Note: the PDK is modified. The flow below ran on IHP SG13G2 with a modified .lib file, in which the cells' delays, pin capacitances and power were randomly rescaled. The results are therefore not those of the original IHP SG13G2. The other PDK files (.lef, .gds, wire RC) are unchanged.

===== config.mk =====
export PLATFORM = ihp-sg13g2
export DESIGN_NAME = vector_issue_scheduler
export DESIGN_NICKNAME = d
export VERILOG_FILES = /design/src/rtl/vector_issue_scheduler.sv
export SDC_FILE = /design/constraint.sdc
export NUM_CORES = 1
export LEC_CHECK = 0
export BUFFER_PORTS_ARGS = -buffer_cell sg13g2_buf_2
export CAP_MARGIN = 20
export CORE_ASPECT_RATIO = 0.7
export CORE_MARGIN = 20
export CORE_UTILIZATION = 54
export CTS_CLUSTER_SIZE = 4
export DETAILED_ROUTE_END_ITERATION = 8
export HOLD_SLACK_MARGIN = 0.15
export LIB_FILES = /design/modified/sg13g2_stdcell_typ_1p20V_25C.lib
export MAX_ROUTING_LAYER = Metal4
export PLACE_DENSITY = 0.81
export SLEW_MARGIN = 20
export SYNTH_ARGS = -nofsm -noshare
export SYNTH_HDL_FRONTEND = slang
export SYNTH_SLANG_ARGS = --single-unit

===== constraint.sdc =====
create_clock -name clock -period 2.75 [get_ports clock]
set_input_delay 0.55 -clock clock [delete_from_list [all_inputs] [get_ports clock]]
set_output_delay 0.55 -clock clock [all_outputs]
set_load 0.03 [all_outputs]

===== src/rtl/vector_issue_scheduler.sv =====
// Issue scheduler steering vector ops to the logic/shift units, with a writeback
// reservation table that serialises commits and blocks RAW/WAW and commit-slot conflicts.
module vector_issue_scheduler #(
  parameter int unsigned LOGIC_LATENCY = 1,
  parameter int unsigned SHIFT_LATENCY = 3,
  parameter int unsigned REG_IDX_W     = 5
) (
  input  logic                 clock,
  input  logic                 reset_n,
  input  logic                 in_valid,
  output logic                 in_ready,
  input  logic                 in_unit,
  input  logic [REG_IDX_W-1:0] in_vd,
  input  logic [REG_IDX_W-1:0] in_vs2,
  input  logic [REG_IDX_W-1:0] in_vs1,
  input  logic                 in_uses_vs1,
  input  logic                 flush,
  output logic                 logic_issue,
  output logic                 shift_issue,
  output logic                 wb_valid,
  output logic                 wb_unit,
  output logic [REG_IDX_W-1:0] wb_vd,
  output logic                 busy,
  output logic [15:0]          stall_count
);

  localparam int unsigned MaxLat = (LOGIC_LATENCY > SHIFT_LATENCY) ? LOGIC_LATENCY
                                                                    : SHIFT_LATENCY;

  // Slot k describes the result committing k cycles from now.
  logic [MaxLat-1:0]                valid_q, valid_d;
  logic [MaxLat-1:0]                unit_q, unit_d;
  logic [MaxLat-1:0][REG_IDX_W-1:0] vd_q, vd_d;
  logic [15:0]                      stall_q, stall_d;

  logic [MaxLat-1:0] struct_vec, raw_vec, waw_vec;
  int unsigned       lat;
  logic              accept;

  assign lat = in_unit ? SHIFT_LATENCY : LOGIC_LATENCY;

  for (genvar k = 0; k < MaxLat; k++) begin : g_slot
    logic                 sh_valid;
    logic                 sh_unit;
    logic [REG_IDX_W-1:0] sh_vd;
    logic                 wr;

    // An op of latency L lands in slot L-1, which slot L would shift into.
    assign struct_vec[k] = valid_q[k] && (lat == k);
    assign raw_vec[k]    = valid_q[k] &&
                           ((vd_q[k] == in_vs2) || (in_uses_vs1 && (vd_q[k] == in_vs1)));
    assign waw_vec[k]    = valid_q[k] && (vd_q[k] == in_vd);

    if (k == MaxLat - 1) begin : g_top
      assign sh_valid = 1'b0;
      assign sh_unit  = 1'b0;
      assign sh_vd    = '0;
    end else begin : g_mid
      assign sh_valid = valid_q[k+1];
      assign sh_unit  = unit_q[k+1];
      assign sh_vd    = vd_q[k+1];
    end

    assign wr         = accept && (lat == k + 1);
    assign valid_d[k] = !flush && (wr || sh_valid);
    assign unit_d[k]  = wr ? in_unit : sh_unit;
    assign vd_d[k]    = wr ? in_vd : sh_vd;
  end

  assign in_ready    = !flush && !(|struct_vec) && !(|raw_vec) && !(|waw_vec);
  assign accept      = in_valid && in_ready;
  assign logic_issue = accept && !in_unit;
  assign shift_issue = accept && in_unit;

  always_comb begin
    stall_d = stall_q;
    if (in_valid && !in_ready && (stall_q != 16'hFFFF)) begin
      stall_d = stall_q + 16'd1;
    end
  end

  always_ff @(posedge clock or negedge reset_n) begin
    if (!reset_n) begin
      valid_q <= '0;
      unit_q  <= '0;
      vd_q    <= '0;
      stall_q <= '0;
    end else begin
      valid_q <= valid_d;
      unit_q  <= unit_d;
      vd_q    <= vd_d;
      stall_q <= stall_d;
    end
  end

  assign wb_valid    = valid_q[0];
  assign wb_unit     = unit_q[0];
  assign wb_vd       = vd_q[0];
  assign busy        = |valid_q;
  assign stall_count = stall_q;

endmodule

===== ihp-sg13g2_excerpts/config.mk =====
# Excerpt of ihp-sg13g2/config.mk
# The design's config.mk overrides what is set with ?=.
export DONT_USE_CELLS += \
sg13g2_lgcp_1 \
sg13g2_sighold \
sg13g2_slgcp_1 \
sg13g2_dfrbp_2
export CORE_MARGIN ?= 17.5
export PLACE_DENSITY ?= 0.65
export MIN_ROUTING_LAYER    ?= Metal2
export MAX_ROUTING_LAYER    ?= Metal5

===== ihp-sg13g2_excerpts/tech.lef =====
# Excerpt of ihp-sg13g2/lef/sg13g2_tech.lef
LAYER Metal2
  TYPE ROUTING ;
  DIRECTION VERTICAL ;
  PITCH 0.48 ;
  WIDTH 0.20 ;
END Metal2
LAYER Metal3
  TYPE ROUTING ;
  DIRECTION HORIZONTAL ;
  PITCH 0.42 ;
  WIDTH 0.20 ;
END Metal3
LAYER Metal4
  TYPE ROUTING ;
  DIRECTION VERTICAL ;
  PITCH 0.48 ;
  WIDTH 0.20 ;
END Metal4
LAYER Metal5
  TYPE ROUTING ;
  DIRECTION HORIZONTAL ;
  PITCH 0.42 ;
  WIDTH 0.20 ;
END Metal5
# Excerpt of ihp-sg13g2/lef/sg13g2_stdcell.lef
SITE CoreSite
  CLASS CORE ;
  SIZE 0.48 BY 3.78 ;
END CoreSite

===== ihp-sg13g2_excerpts/setRC.tcl =====
# Excerpt of ihp-sg13g2/setRC.tcl
# kohm/um and pF/um, for estimates until the routed wires are extracted.
set_layer_rc -layer Metal2 -resistance 2.53519E-03 -capacitance 1.69121E-04
set_layer_rc -layer Metal3 -resistance 1.54329E-03 -capacitance 1.82832E-04
set_layer_rc -layer Metal4 -resistance 6.31424E-04 -capacitance 1.66454E-04
set_layer_rc -layer Metal5 -resistance 6.84051E-04 -capacitance 8.57431E-05
set_wire_rc -signal -resistance 2.07259E-03 -capacitance 1.73072E-04
set_wire_rc -clock -resistance 2.48603E-03 -capacitance 1.44812E-04

===== ihp-sg13g2_excerpts/modified/cells.lib =====
/* modified .lib (not the original values) */
/* Excerpt of the modified library that the flow read. Cells: for some kinds of gate, the type with
   the most total area after synthesis of run 1. It also covers part of the worst setup path after
   synthesis of run 1. Delay tables are given for some arcs of that path, cut to the rows and
   columns near its slews and loads. Of an arc's conditions, only those that set its delay on the
   path are kept. The other tables are samples, cut to their first index points. Other cells,
   attributes and tables are omitted. */
/* /design/modified/sg13g2_stdcell_typ_1p20V_25C.lib (modified) */
library (sg13g2_stdcell_typ_1p20V_25C) {
  delay_model : table_lookup;
  capacitive_load_unit (1,pf);
  leakage_power_unit : "1pW";
  time_unit : "1ns";
  voltage_unit : "1V";
  input_threshold_pct_fall : 50;
  input_threshold_pct_rise : 50;
  nom_voltage : 1.2;
  output_threshold_pct_fall : 50;
  output_threshold_pct_rise : 50;
  slew_lower_threshold_pct_fall : 20;
  slew_lower_threshold_pct_rise : 20;
  slew_upper_threshold_pct_fall : 80;
  slew_upper_threshold_pct_rise : 80;
  power_lut_template (POWER_7x7ds1) {
    variable_1 : input_transition_time;
    variable_2 : total_output_net_capacitance;
  }
  lu_table_template (TIMING_DELAY_7x7ds1) {
    variable_1 : input_net_transition;
    variable_2 : total_output_net_capacitance;
  }
  power_lut_template (passive_POWER_7x1ds1) {
    variable_1 : input_transition_time;
  }
  cell (sg13g2_a221oi_1) {
    area : 14.5152;
    cell_leakage_power : 66.2995;
    pin (Y) {
      direction : "output";
      function : "!((A1*A2)+(B1*B2)+C1)";
      timing () {
        related_pin : "B1";
        timing_sense : negative_unate;
        timing_type : combinational;
        when : "(A1 * !A2 * B2 * !C1)";
        cell_rise (TIMING_DELAY_7x7ds1) {
          index_1 ("0.0966, 0.174");
          index_2 ("0.001, 0.0234, 0.039");
          values ( \
            "0.206357, 0.550856, 0.784332", \
            "0.23928, 0.59474, 0.828803" \
          );
        }
      }
    }
    pin (A1) {
      direction : "input";
      capacitance : 0.00385652;
    }
    pin (A2) {
      direction : "input";
      capacitance : 0.00390321;
    }
    pin (B1) {
      direction : "input";
      capacitance : 0.00380189;
    }
    pin (B2) {
      direction : "input";
      capacitance : 0.00392677;
    }
    pin (C1) {
      direction : "input";
      capacitance : 0.00371267;
    }
  }
  cell (sg13g2_and2_1) {
    area : 9.072;
    cell_leakage_power : 93.5748;
    pin (X) {
      direction : "output";
      function : "(A*B)";
      timing () {
        related_pin : "A";
        timing_sense : positive_unate;
        timing_type : combinational;
        cell_rise (TIMING_DELAY_7x7ds1) {
          index_1 ("0.0186, 0.0966");
          index_2 ("0.001, 0.0234");
          values ( \
            "0.0603307, 0.122925", \
            "0.0896234, 0.153103" \
          );
        }
      }
    }
    pin (A) {
      direction : "input";
      capacitance : 0.00239001;
    }
    pin (B) {
      direction : "input";
      capacitance : 0.00238395;
    }
  }
  cell (sg13g2_buf_2) {
    area : 9.072;
    pin (X) {
      direction : "output";
      function : "A";
      timing () {
        related_pin : "A";
        timing_sense : positive_unate;
        timing_type : combinational;
        cell_rise (TIMING_DELAY_7x7ds1) {
          index_1 ("0.174, 0.3294");
          index_2 ("0.001, 0.0468");
          values ( \
            "0.166004, 0.268505", \
            "0.215437, 0.323901" \
          );
        }
      }
    }
    pin (A) {
      direction : "input";
      capacitance : 0.00298596;
    }
  }
  cell (sg13g2_buf_8) {
    area : 23.5872;
    cell_leakage_power : 277.076;
    pin (X) {
      direction : "output";
      function : "A";
    }
    pin (A) {
      direction : "input";
      capacitance : 0.00976499;
    }
  }
  cell (sg13g2_dfrbpq_1) {
    area : 48.9888;
    cell_leakage_power : 331.835;
    pin (Q) {
      direction : "output";
      function : "IQ";
      timing () {
        related_pin : "CLK";
        timing_sense : non_unate;
        timing_type : rising_edge;
        cell_rise (TIMING_DELAY_7x7ds1) {
          index_1 ("0.0186, 0.0966");
          index_2 ("0.001, 0.0234, 0.039");
          values ( \
            "0.211021, 0.299101, 0.357577", \
            "0.261742, 0.350598, 0.409231" \
          );
        }
      }
    }
    pin (CLK) {
      direction : "input";
      capacitance : 0.0026312;
      internal_power () {
        rise_power (passive_POWER_7x1ds1) {
          index_1 ("0.0186, 0.0966, 0.174");
          values ( \
            "0.0150236, 0.0144983, 0.0145342" \
          );
        }
      }
    }
    pin (D) {
      direction : "input";
      capacitance : 0.00134864;
    }
    pin (RESET_B) {
      direction : "input";
      capacitance : 0.00483233;
    }
    ff (IQ,IQN) {
      clear : "RESET_B'";
      clocked_on : "CLK";
      next_state : "D";
    }
  }
  cell (sg13g2_inv_1) {
    area : 5.4432;
    cell_leakage_power : 25.2013;
    pin (Y) {
      direction : "output";
      function : "!(A)";
      timing () {
        related_pin : "A";
        timing_sense : negative_unate;
        timing_type : combinational;
        cell_rise (TIMING_DELAY_7x7ds1) {
          index_1 ("0.0186, 0.0966, 0.174");
          index_2 ("0.0234, 0.039");
          values ( \
            "0.0857459, 0.129418", \
            "0.128653, 0.174065", \
            "0.16264, 0.213349" \
          );
        }
      }
    }
    pin (A) {
      direction : "input";
      capacitance : 0.00321154;
    }
  }
  cell (sg13g2_mux2_1) {
    area : 18.144;
    cell_leakage_power : 145.34;
    pin (X) {
      direction : "output";
      function : "(!S*A0)+(S*A1)";
      timing () {
        related_pin : "A0";
        timing_sense : positive_unate;
        timing_type : combinational;
        cell_rise (TIMING_DELAY_7x7ds1) {
          index_1 ("0.0186, 0.0966, 0.174");
          index_2 ("0.001, 0.0234");
          values ( \
            "0.0917597, 0.173782", \
            "0.133007, 0.215416", \
            "0.161076, 0.244522" \
          );
        }
      }
    }
    pin (A0) {
      direction : "input";
      capacitance : 0.00316983;
    }
    pin (A1) {
      direction : "input";
      capacitance : 0.00328846;
    }
    pin (S) {
      direction : "input";
      capacitance : 0.00575735;
    }
  }
  cell (sg13g2_nand3_1) {
    area : 9.072;
    cell_leakage_power : 36.6176;
    pin (Y) {
      direction : "output";
      function : "!(A*B*C)";
    }
    pin (A) {
      direction : "input";
      capacitance : 0.00334053;
    }
    pin (B) {
      direction : "input";
      capacitance : 0.00349101;
    }
    pin (C) {
      direction : "input";
      capacitance : 0.00345584;
    }
  }
  cell (sg13g2_nand4_1) {
    area : 10.8864;
    pin (Y) {
      direction : "output";
      function : "!(A*B*C*D)";
      timing () {
        related_pin : "C";
        timing_sense : negative_unate;
        timing_type : combinational;
        cell_fall (TIMING_DELAY_7x7ds1) {
          index_1 ("0.0186, 0.0966, 0.174");
          index_2 ("0.001, 0.0234");
          values ( \
            "0.0926519, 0.300823", \
            "0.122663, 0.335909", \
            "0.143633, 0.366409" \
          );
        }
      }
    }
    pin (A) {
      direction : "input";
      capacitance : 0.00333039;
    }
    pin (B) {
      direction : "input";
      capacitance : 0.00349199;
    }
    pin (C) {
      direction : "input";
      capacitance : 0.00351372;
    }
    pin (D) {
      direction : "input";
      capacitance : 0.00347923;
    }
  }
  cell (sg13g2_nor4_1) {
    area : 10.8864;
    cell_leakage_power : 38.9071;
    pin (Y) {
      direction : "output";
      function : "!(A+B+C+D)";
      timing () {
        related_pin : "A";
        timing_sense : negative_unate;
        timing_type : combinational;
        cell_fall (TIMING_DELAY_7x7ds1) {
          index_1 ("0.0966, 0.174, 0.3294");
          index_2 ("0.001, 0.0234");
          values ( \
            "0.0582108, 0.120176", \
            "0.0776587, 0.15441", \
            "0.104817, 0.207033" \
          );
        }
      }
      internal_power () {
        related_pin : "D";
        rise_power (POWER_7x7ds1) {
          index_1 ("0.0186, 0.0966");
          index_2 ("0.001, 0.0234, 0.039");
          values ( \
            "0.00464551, 0.00504113, 0.00502603", \
            "0.00442765, 0.00474304, 0.00478256" \
          );
        }
      }
    }
    pin (A) {
      direction : "input";
      capacitance : 0.00322569;
    }
    pin (B) {
      direction : "input";
      capacitance : 0.00324324;
    }
    pin (C) {
      direction : "input";
      capacitance : 0.00321012;
    }
    pin (D) {
      direction : "input";
      capacitance : 0.0030592;
    }
  }
  cell (sg13g2_or3_1) {
    area : 12.7008;
    cell_leakage_power : 52.4269;
    pin (X) {
      direction : "output";
      function : "(A+B+C)";
      timing () {
        related_pin : "A";
        timing_sense : positive_unate;
        timing_type : combinational;
        cell_rise (TIMING_DELAY_7x7ds1) {
          index_1 ("0.0186, 0.0966, 0.174");
          index_2 ("0.001, 0.0234");
          values ( \
            "0.0593919, 0.121621", \
            "0.0970066, 0.159599", \
            "0.12258, 0.186177" \
          );
        }
      }
    }
    pin (A) {
      direction : "input";
      capacitance : 0.00225698;
    }
    pin (B) {
      direction : "input";
      capacitance : 0.00219904;
    }
    pin (C) {
      direction : "input";
      capacitance : 0.00209068;
    }
  }
  cell (sg13g2_xor2_1) {
    area : 14.5152;
    cell_leakage_power : 85.0158;
    pin (X) {
      direction : "output";
      function : "(A^B)";
      timing () {
        related_pin : "B";
        timing_sense : positive_unate;
        timing_type : combinational;
        when : "!A";
        cell_rise (TIMING_DELAY_7x7ds1) {
          index_1 ("0.0186, 0.0966, 0.174");
          index_2 ("0.001, 0.0234, 0.039");
          values ( \
            "0.126511, 0.343656, 0.493847", \
            "0.179437, 0.400253, 0.551716", \
            "0.215421, 0.436365, 0.587809" \
          );
        }
      }
      internal_power () {
        related_pin : "B";
        rise_power (POWER_7x7ds1) {
          index_1 ("0.0186, 0.0966, 0.174");
          index_2 ("0.001, 0.0234, 0.039");
          values ( \
            "0.00742155, 0.00698425, 0.00675817", \
            "0.00669373, 0.00663575, 0.00648968", \
            "0.00653117, 0.00655329, 0.00644609" \
          );
        }
      }
    }
    pin (A) {
      direction : "input";
      capacitance : 0.00677942;
    }
    pin (B) {
      direction : "input";
      capacitance : 0.00606002;
    }
  }
}

Results with the modified .lib:
**Cells and area after synthesis of run 1, for the excerpt's cell types**

Cells by type:

| cell | count | area (um2) |
|---|---|---|
| dfrbpq_1 | 36 | 1763.6 |
| xor2_1 | 44 | 638.7 |
| nor4_1 | 12 | 130.6 |
| mux2_1 | 7 | 127.0 |
| nand3_1 | 12 | 108.9 |
| and2_1 | 8 | 72.6 |
| inv_1 | 8 | 43.5 |
| nand4_1 | 3 | 32.7 |
| buf_8 | 1 | 23.6 |
| a221oi_1 | 1 | 14.5 |
| or3_1 | 1 | 12.7 |
| buf_2 | 1 | 9.1 |
| types not in the excerpt (14) | 49 | 522.5 |
| all cells | 183 | 3499.9 |

**Slew, load and delay along the worst setup path after synthesis of run 1**

OpenSTA, ideal clock, no wires.

- Path type: input-to-output
- Arrival at the input port: 0.5500 ns

Arc by arc:

| cell | pins | edges | input slew (ns) | load (pF) | arc delay (ns) | arrival at the output (ns) |
|---|---|---|---|---|---|---|
| xor2_1 | B->X | rise->rise | 0.0000 | 0.0032 | 0.1350 | 0.6850 |
| nor4_1 | A->Y | rise->fall | 0.1084 | 0.0038 | 0.0691 | 0.7542 |
| a22oi_1 | B1->Y | fall->rise | 0.0449 | 0.0036 | 0.1405 | 0.8946 |
| nand4_1 | C->Y | rise->fall | 0.1254 | 0.0038 | 0.1577 | 1.0523 |
| a221oi_1 | B1->Y | fall->rise | 0.1026 | 0.0030 | 0.2403 | 1.2926 |
| buf_2 | A->X | rise->rise | 0.1838 | 0.0352 | 0.2459 | 1.5385 |
| nand3b_1 | C->Y | rise->fall | 0.1195 | 0.0040 | 0.1285 | 1.6670 |
| buf_4 | A->X | fall->fall | 0.0788 | 0.0379 | 0.1653 | 1.8323 |
| inv_1 | A->Y | fall->rise | 0.0631 | 0.0300 | 0.1291 | 1.9614 |

- Data arrival time: 1.9614 ns
- Data required time: 2.2000 ns
- Path slack: 0.2386 ns

Results with the modified .lib:
==> results of run 1 <==
power by group through the flow:
stage          sequential, µW  clock [µW]  combinational [µW]
2_1_floorplan            1160           0                97.6
3_3_place_gp             1120           0                 230
3_5_place_dp             1120           0                 234
4_1_cts                  1100         264                 237
5_1_grt                  1110         288                 257
6_report                 1100         263                 239
flip-flops by register name (all words and copies together) (netlist names):
name and flops:
stall_count 16, g_slot.sh_vd 10, wb_vd 5, unit_q 3
valid_q 2
area by class of cell:
cell class                      instances  area [µm²]  share of cell area (%)
Inverter                                8        43.5                    1.03
Clock buffer                           13         160                    3.77
Timing Repair Buffer                   69         628                    14.8
Sequential cell                        36        1770                    41.9
Multi-Input combinational cell        134        1630                    38.5
cells by family after synthesis:
logic type / count (synthesis) / synth area share [%]
multiplexers: 7 / 3.63
buffers and inverters: 13 / 3.01
XOR/XNOR: 58 / 24.1
AO/OA/AOI/OAI: 4 / 1.35
flip-flops: 36 / 50.4
AND/OR/NAND/NOR: 65 / 17.6
stage by stage:
stage | TNS (ns) | cell area (µm²) | hold WS (ns)
floorplan | 0 | 3500 | 0.305
global placement | 0 | 4000 | 0.308
detailed placement | -0.0738 | 4000 | 0.320
CTS | -0.0318 | 4200 | 0.342
global route | -0.432 | 4230 | 0.346
finish | -0.0232 | 4230 | 0.340
synth_stat cells (all sizes together):
| cell | number | area share [%] |
|---|---|---|
| nor4 | 12 | 3.7 |
| nor3 | 10 | 2.6 |
| xnor2 | 14 | 5.8 |
| buf | 5 | 1.8 |
| nor2b | 1 | 0.26 |
| and2 | 8 | 2.1 |
| a221oi | 1 | 0.41 |
| a22oi | 1 | 0.31 |
| nand3b | 1 | 0.36 |
| a21oi | 1 | 0.26 |
| xor2 | 44 | 18 |
| a21o | 1 | 0.36 |
| nand3 | 12 | 3.1 |
| mux2 | 7 | 3.6 |
| nor2 | 4 | 0.83 |
| dfrbpq | 36 | 50 |
| or3 | 1 | 0.36 |
| nand2 | 9 | 1.9 |
| nand4 | 3 | 0.93 |
| and4 | 2 | 0.83 |
| and3 | 1 | 0.36 |
| inv | 8 | 1.2 |
| nand2b | 1 | 0.26 |
path summary, 6_finish.rpt:
kind / startpoint / to / slack (ns)
worst min-delay path: unit_q[1] / unit_q[0] / 0.34
worst min register to register: unit_q[1] / unit_q[0] / 0.34
worst max-delay path: in_vd[3] / logic_issue / -0.02
max in group asynchronous: reset_n / stall_count[1] / 1.58
min in group asynchronous: reset_n / g_slot[0].sh_vd[2] / 0.50
worst max register to register: g_slot[0].sh_vd[1] / valid_q[0] / 0.39
routing by layer:
layer | up-vias | wire length, µm | track usage, %
Metal5 | - | 0 | -
Metal4 | 0 | 139 | 0
Metal3 | 40 | 3160 | 11.5
Metal2 | 709 | 3780 | 18.1
Metal1 | 803 | - | -
critical path: cells and delay by family:
family | cells | cell delay (ns)
buf+inv | 4 | 0.57
xor+xnor | 1 | 0.22
compound gates | 2 | 0.47
simple gates | 3 | 0.39
repair_timing:
item,CTS,global route
gates resized for setup,9,2
setup buffers,2,2
hold buffers,0,0
pin swaps,12,1
endpoints found under the setup margin,3,3
==> metrics.cfg, run 1 <==
[run_status]
status = finished, violations left
failed_checks = negative setup slack

[synth]
seq_area_frac_synth_pct = 50.4
synth.ff_latch_count = 36
yosysUniqueCellTypes = 26
syn-mean-instance-area_um2 = 19.1
synth_warnings = 1
synth_nets = 204
synthCells = 183
synth.cell_area_um2 = 3500

[clocking]
cts_buffer_depth = 2
clock_sinks = 36
cts_root_buf = buf_4
cts_tree = done
worstSkewPairLatency_ns = 0.35
h-tree-depth = 3
cts_buffers = 9
clk_pin_slew_ns = 0.06

[critical_path]
cp_max_fo = 4
crit_path_end_kind = output port
crit_chain = buf_2 > xor2_1 > nor3_1 > a22oi_1 > nand4_1 > a221oi_1 > buf_2 > nand3b_1 > inv_1 > buf_8
cp-start-kind = input port
crit_required_ns = 2.20
crit_arrival_ns = 2.22
path_class = input port to output port
cp_common_cell = buf_2
cpPeakStageDelay_ns = 0.30
reg2reg_depth = 9
slowest_stage = a221oi_1

[global_route]
grt_usage_pct = 10.0
grt_pass1_vias = 1698
grt_max_degree = 9
antenna_found_initial = 0
overflow = 0
grt_pass1_wl_mm = 11.3

[finish]
nFillCells = 307
layout_common_cells = buf_2 (48), xor2_1 (44), dfrbpq_1 (31)
nets = 279
layout.cells.non_filler = 260
final_util_pct = 68.6
drive_gt1_share_pct = 25.0
layout_commonest_cell = buf_2
diodes = 0
synthToLayoutAreaGrowth_pct = 21.0

[route]
totalWireLength_mm = 7.08
firstDrtPassIters = 4
ant_nets = 0
viasPerCell = 5.97
drc = 0
wl_per_cell_um = 27.2
drt_iter0_markers = 71
dr_total_vias = 1552

[floorplanning]
die_w_um = 136
die_h_um = 107
start_util_pct = 56.7
nWellTaps = 0
io_pins = 48
row_count = 17
core_um2 = 6170
die_area_um2 = 14600

[timing]
fin_ws_ns = -0.0192
finClkSkew_ns = 0.00750
finalSetupViolCount = 2
drv_fanout = 0
rsz0062_at_grt = true
tightestPinTransition_ns = 0.355
drv_slew = 0
fin_crit_ns = 2.77
finalCritPeriodShare_pct = 101
fmax_mhz = 361
slew_headroom_pct = 85.8
hold_viol_final = 0

[placed_design]
place_ws_ns = -0.0611
gp_congestion = 0.599
portBuffers = 47
placed_cells = 243
hpwl_mm = 5.56

[pwr]
clkPwrFrac_pct = 16.4
total_power_uw = 1600
p_leak_uw = 0.0652
intPower_uw = 1300
sw_frac_of_total_pct = 18.8
peakVddDrop_uv = 2890
cellPowerDensity_nw_per_um2 = 379
p_switching_uw = 302
combPwrFrac_pct = 14.9
p_seq_share_pct = 68.7

[hold_path]
hold_class = flip-flop to flip-flop
min_path_cells = 1

[flow_run]
drv_cap = 0

No activity file was read; power rests on OpenSTA's default activity.
==> run 2, diff against run 1 <==
SKIP_CTS_REPAIR_TIMING = 1   (was not set)
Results with the modified .lib:
==> run 2 against run 1 <==
The flow still finishes with violations (negative setup slack); sequential share of layout area grew 0.072 points; clock skew about the same; global-route usage barely moved; critical path depth shrank 1; non-clock buffer count unchanged; clock power about the same; combinational power about the same; wire length shrank 0.41%; hold slack barely moved; worst setup slack got worse by 0.024 ns; via count fell by 1.4%; clock-buffer cell count unchanged.
==> metrics.cfg, run 2 (same netlist as run 1, synthesis figures left out) <==
[timing]
drv_fanout = 0  ; unchanged
finClkSkew_ns = 0.00775  ; +0.000250 ns
fin_ws_ns = -0.0432  ; -0.0240 ns
drv_slew = 0  ; unchanged
finalCritPeriodShare_pct = 102  ; +0.87 points
tightestPinTransition_ns = 0.377  ; +0.0218 ns
hold_viol_final = 0  ; unchanged
fmax_mhz = 358  ; -0.86%
fin_crit_ns = 2.79  ; +0.0240 ns
finalSetupViolCount = 2  ; unchanged
slew_headroom_pct = 85.0  ; -0.87 points
rsz0062_at_grt = true
setup_tns_ns = -0.0678  ; -0.0447 ns

[critical_path]
slowest_stage = a221oi_1
path_class = input port to output port
cp-start-kind = input port
crit_end = logic_issue
worstReg2RegStart = g_slot[0].sh_vd[2]
cpPeakStageDelay_ns = 0.42  ; +0.12 ns
cp_max_fo = 5  ; +1
crit_path_end_kind = output port
r2r_slack_ns = 0.38  ; about the same
crit_arrival_ns = 2.24  ; +0.02 ns
crit_required_ns = 2.20  ; about the same
reg2reg_depth = 8  ; -1
r2r_end = valid_q[0]
crit_chain = buf_2 > xor2_1 > nor2_1 > a22oi_1 > nand4_1 > a221oi_1 > nand3b_1 > inv_1 > buf_8
cp-startpoint = in_vd[1]

[pwr]
cellPowerDensity_nw_per_um2 = 379  ; about the same
p_seq_share_pct = 68.8  ; about the same
p_switching_uw = 301  ; -0.26%
clkPwrFrac_pct = 16.4  ; about the same
p_leak_uw = 0.0653  ; +0.12%
combPwrFrac_pct = 14.8  ; about the same
sw_frac_of_total_pct = 18.8  ; -0.029 points
peakVddDrop_uv = 2900  ; about the same
intPower_uw = 1300  ; about the same

[placed_design]
hpwl_mm = 5.56  ; unchanged
gp_congestion = 0.599  ; unchanged
portBuffers = 47  ; unchanged
placed_cells = 243  ; unchanged
place_ws_ns = -0.0611  ; unchanged
placed_cell_area_um2 = 4000  ; unchanged

[global_route]
overflow = 0  ; unchanged
grt_pass1_vias = 1679  ; -1.1%
grt_usage_pct = 9.97  ; -0.050 points
grt_pass1_wl_mm = 11.2  ; -0.70%
grt_max_degree = 9  ; unchanged
antenna_found_initial = 0  ; unchanged

[route]
viasPerCell = 5.88  ; -1.4%
ant_nets = 0  ; unchanged
drc = 0  ; unchanged
firstDrtPassIters = 6  ; +2
dr_total_vias = 1530  ; -1.4%
totalWireLength_mm = 7.05  ; -0.41%
drt_iter0_markers = 60  ; -15%
wl_per_cell_um = 27.1  ; -0.41%

[finish]
largest_reg_flops = 16  ; unchanged
layout.cells.non_filler = 260  ; unchanged
diodes = 0  ; unchanged
finalInstanceArea_um2 = 4230  ; -0.17%
layout_commonest_cell = buf_2
layout_common_cells = buf_2 (48), xor2_1 (44), dfrbpq_1 (31)
nets = 279  ; unchanged
synthToLayoutAreaGrowth_pct = 20.8
drive_gt1_share_pct = 24.6  ; -0.38 points
final_util_pct = 68.5  ; -0.12 points

[clocking]
cts_buffers = 9  ; unchanged
clock_sinks = 36  ; unchanged
h-tree-depth = 3  ; unchanged
cts_tree = done
worstSkewPairLatency_ns = 0.35  ; about the same
cts_root_buf = buf_4
cts_buffer_depth = 2  ; unchanged
clk_pin_slew_ns = 0.06  ; about the same

[hold_path]
hold_class = flip-flop to flip-flop

[floorplanning]
io_pins = 48  ; unchanged
die_w_um = 136  ; unchanged
core_um2 = 6170  ; unchanged
nWellTaps = 0  ; unchanged
start_util_pct = 56.7  ; unchanged
row_count = 17  ; unchanged
die_area_um2 = 14600  ; unchanged
die_h_um = 107  ; unchanged

[run_status]
failed_checks = negative setup slack
status = finished, violations left

[flow_run]
drv_cap = 0  ; unchanged

run 2: cell count changes in the layout (fill, tap and decap cells not counted):
cell	change
buf_4	-1
buf_1	+1
run 2: through the flow:
stage | total power, µW | hold slack, ns
2_1_floorplan | 1250 | 0.305
3_3_place_gp | 1350 | 0.308
3_5_place_dp | 1350 | 0.320
4_1_cts | 1600 | 0.342
5_1_grt | 1650 | 0.346
6_report | 1600 | 0.339
run 2: worst min path at each step:
stage                       endpoint      start  cells past startpoint  slack, ns
final                      unit_q[0]  unit_q[1]                      1       0.34
after floorplan            unit_q[0]  unit_q[1]                      1       0.31
after CTS                  unit_q[0]  unit_q[1]                      1       0.34
after detailed placement   unit_q[0]  unit_q[1]                      1       0.32
after global placement     unit_q[0]  unit_q[1]                      1       0.31
after global routing      valid_q[1]      flush                      2       0.35
run 2: power groups by stage:
stage / combinational [µW] / sequential (µW) / clock [µW]
2_1_floorplan: 97.6 / 1160 / 0
3_3_place_gp: 230 / 1120 / 0
3_5_place_dp: 234 / 1120 / 0
4_1_cts: 235 / 1100 / 264
5_1_grt: 256 / 1110 / 288
6_report: 238 / 1100 / 263
run 2: final cells by class:
class | count | area (µm²)
fillers | 307 | 1940
clock buffers | 13 | 160
repair buffers | 69 | 621
inverters | 8 | 43.5
flip-flops and latches | 36 | 1770
multi-input cells | 134 | 1630
run 2: critical path: cells and delay by family:
family / cells / cell delay [ns]
AO/OA/AOI/OAI: 2 / 0.60
AND/OR/NAND/NOR: 3 / 0.51
buffers and inverters: 3 / 0.37
XOR/XNOR: 1 / 0.21
run 2: metal layers:
layer / GRT usage (%) / wire length, µm / vias up / share of wire [%]
Metal2: 18.0 / 3810 / 702 / 54
Metal4: 0 / 109 / 0 / 1.5
Metal5: - / 0 / - / 0
Metal3: 11.4 / 3130 / 25 / 44
Metal1: - / - / 803 / -
==> run 3, diff against run 2 <==
PLACE_DENSITY = not set   (was 0.81)
PLACE_DENSITY_LB_ADDON = 0.12   (was not set)
Results with the modified .lib:
==> run 3 against run 2 <==
The flow still finishes with violations (negative setup slack); register-to-register slack worse by 0.05 ns; worst setup slack improved by 0.0034 ns; sequential cell count is the same; clock-buffer cell count unchanged; non-clock buffer count decreased by 3; hold slack lost 0.0083 ns; cell count decreased by 1.2%; clock skew is essentially flat; critical path depth unchanged; critical path type unchanged; highest routed layer unchanged.
==> metrics.cfg, run 3 (same netlist as run 1, synthesis figures left out) <==
[run_status]
status = finished, violations left
failed_checks = negative setup slack

[finish]
multi_input_comb_area_um2 = 1630  ; unchanged
nets = 276  ; -1.1%
diodes = 0  ; unchanged
drive_gt1_share_pct = 24.9  ; +0.29 points
layout_commonest_cell = buf_2
nFillCells = 295  ; -3.9%
synthToLayoutAreaGrowth_pct = 20.6
seqCellArea_um2 = 1770  ; unchanged
final_util_pct = 68.4  ; -0.12 points
layout_common_cells = buf_2 (47), xor2_1 (44), dfrbpq_1 (31)
largest_reg_flops = 16  ; unchanged

[flow_run]
drv_cap = 0  ; unchanged

[route]
viasPerCell = 5.95  ; +1.1%
firstDrtPassIters = 4  ; -2
drt_iter0_markers = 83  ; +38%
wl_per_cell_um = 26.8  ; -1.1%
ant_nets = 0  ; unchanged
totalWireLength_mm = 6.89  ; -2.2%
drc = 0  ; unchanged
dr_total_vias = 1529  ; -0.065%

[floorplanning]
die_area_um2 = 14600  ; unchanged
row_count = 17  ; unchanged
die_h_um = 107  ; unchanged
start_util_pct = 56.7  ; unchanged
io_pins = 48  ; unchanged
die_w_um = 136  ; unchanged
core_um2 = 6170  ; unchanged
nWellTaps = 0  ; unchanged

[timing]
holdWs_ns = 0.331  ; -0.00829 ns
rsz0062_at_grt = true
drv_fanout = 0  ; unchanged
fin_crit_ns = 2.79  ; -0.00343 ns
hold_viol_final = 0  ; unchanged
fin_ws_ns = -0.0398  ; +0.00343 ns
fmax_mhz = 358  ; +0.12%
finClkSkew_ns = 0.00782  ; +0.0000682 ns
finalSetupViolCount = 1  ; -1
tightestPinTransition_ns = 0.361  ; -0.0160 ns
drv_slew = 0  ; unchanged
slew_headroom_pct = 85.6  ; +0.64 points
finalCritPeriodShare_pct = 101  ; -0.12 points

[placed_design]
portBuffers = 47  ; unchanged
gp_congestion = 0.618  ; +3.2%
hpwl_mm = 5.57  ; +0.26%

[critical_path]
worstReg2RegStart = g_slot[0].sh_vd[0]
crit_required_ns = 2.20  ; about the same
path_class = input port to output port
crit_arrival_ns = 2.24  ; about the same
r2r_end = stall_count[4]
cp-start-kind = input port
reg2reg_depth = 10  ; +2
r2r_slack_ns = 0.33  ; -0.05 ns
crit_path_end_kind = output port
cp_max_fo = 3  ; -2

[clocking]
cts_buffer_depth = 2  ; unchanged
worstSkewPairLatency_ns = 0.34  ; about the same
clock_sinks = 36  ; unchanged
cts_tree = done
cts_root_buf = buf_4
h-tree-depth = 3  ; unchanged
clk_pin_slew_ns = 0.05  ; about the same
cts_buffers = 9  ; unchanged

[global_route]
grt_pass1_wl_mm = 10.6  ; -5.3%
overflow = 0  ; unchanged
grt_usage_pct = 9.45  ; -0.52 points
antenna_found_initial = 0  ; unchanged
grt_pass1_vias = 1623  ; -3.3%
grt_max_degree = 9  ; unchanged

[pwr]
p_leak_uw = 0.0674  ; +3.2%
cellPowerDensity_nw_per_um2 = 379  ; about the same
total_power_uw = 1600  ; -0.11%
peakVddDrop_uv = 3170  ; +9.4%

[hold_path]
min_path_cells = 1  ; unchanged
hold_end = unit_q[0]
hold_class = flip-flop to flip-flop
min_from = unit_q[1]

run 3: cell count changes in the layout (fill, tap and decap cells not counted):
cell and change:
buf_1 -3, buf_2 -1, buf_8 +1
run 3: power breakdown:
part | switching (µW) | internal, µW
clock | 118 | 141
combinational | 137 | 102
sequential | 42.6 | 1060
total | 298 | 1300
run 3: routing by layer:
| metal | routed length [µm] | global-route usage, % |
|---|---|---|
| Metal2 | 3460 | 16.3 |
| Metal3 | 3280 | 11.3 |
| Metal4 | 145 | 0.100 |
| Metal5 | 0 | - |
run 3: critical path, stage by stage:
cell and delay (ns):
buf_2 0.12, xor2_1 0.23, nor4_1 0.09, a22oi_1 0.15, nand4_1 0.15, a221oi_1 0.40, nand3b_1 0.29, inv_1 0.11
buf_8 0.14
run 3: worst max path at each step:
stage / startpoint / to / slack, ns
2_1_floorplan: in_vs1[0] / logic_issue / 0.24
3_3_place_gp: in_vs1[4] / in_ready / 0.01
3_5_place_dp: in_vs1[4] / stall_count[4] / -0.04
4_1_cts: g_slot[0].sh_vd[0] / in_ready / -0.18
5_1_grt: in_vd[4] / logic_issue / -0.21
6_report: in_vs1[4] / logic_issue / -0.04
run 3: layout make-up:
cell class | count | share of cell area [%]
multi-input cells | 134 | 38.7
flip-flops and latches | 36 | 42.0
repair buffers | 66 | 14.5
clock buffers | 13 | 3.78
inverters | 8 | 1.03
run 3: per-stage QoR:
stage	instance area, µm²	std cells	worst slack [ns]	TNS, ns
global route	4220	257	-0.213	-0.369
global placement	4010	242	0.0135	0
finish	4220	257	-0.0398	-0.0398
detailed placement	4010	242	-0.0363	-0.131
CTS	4170	255	-0.181	-0.434
floorplan	3500	183	0.239	0
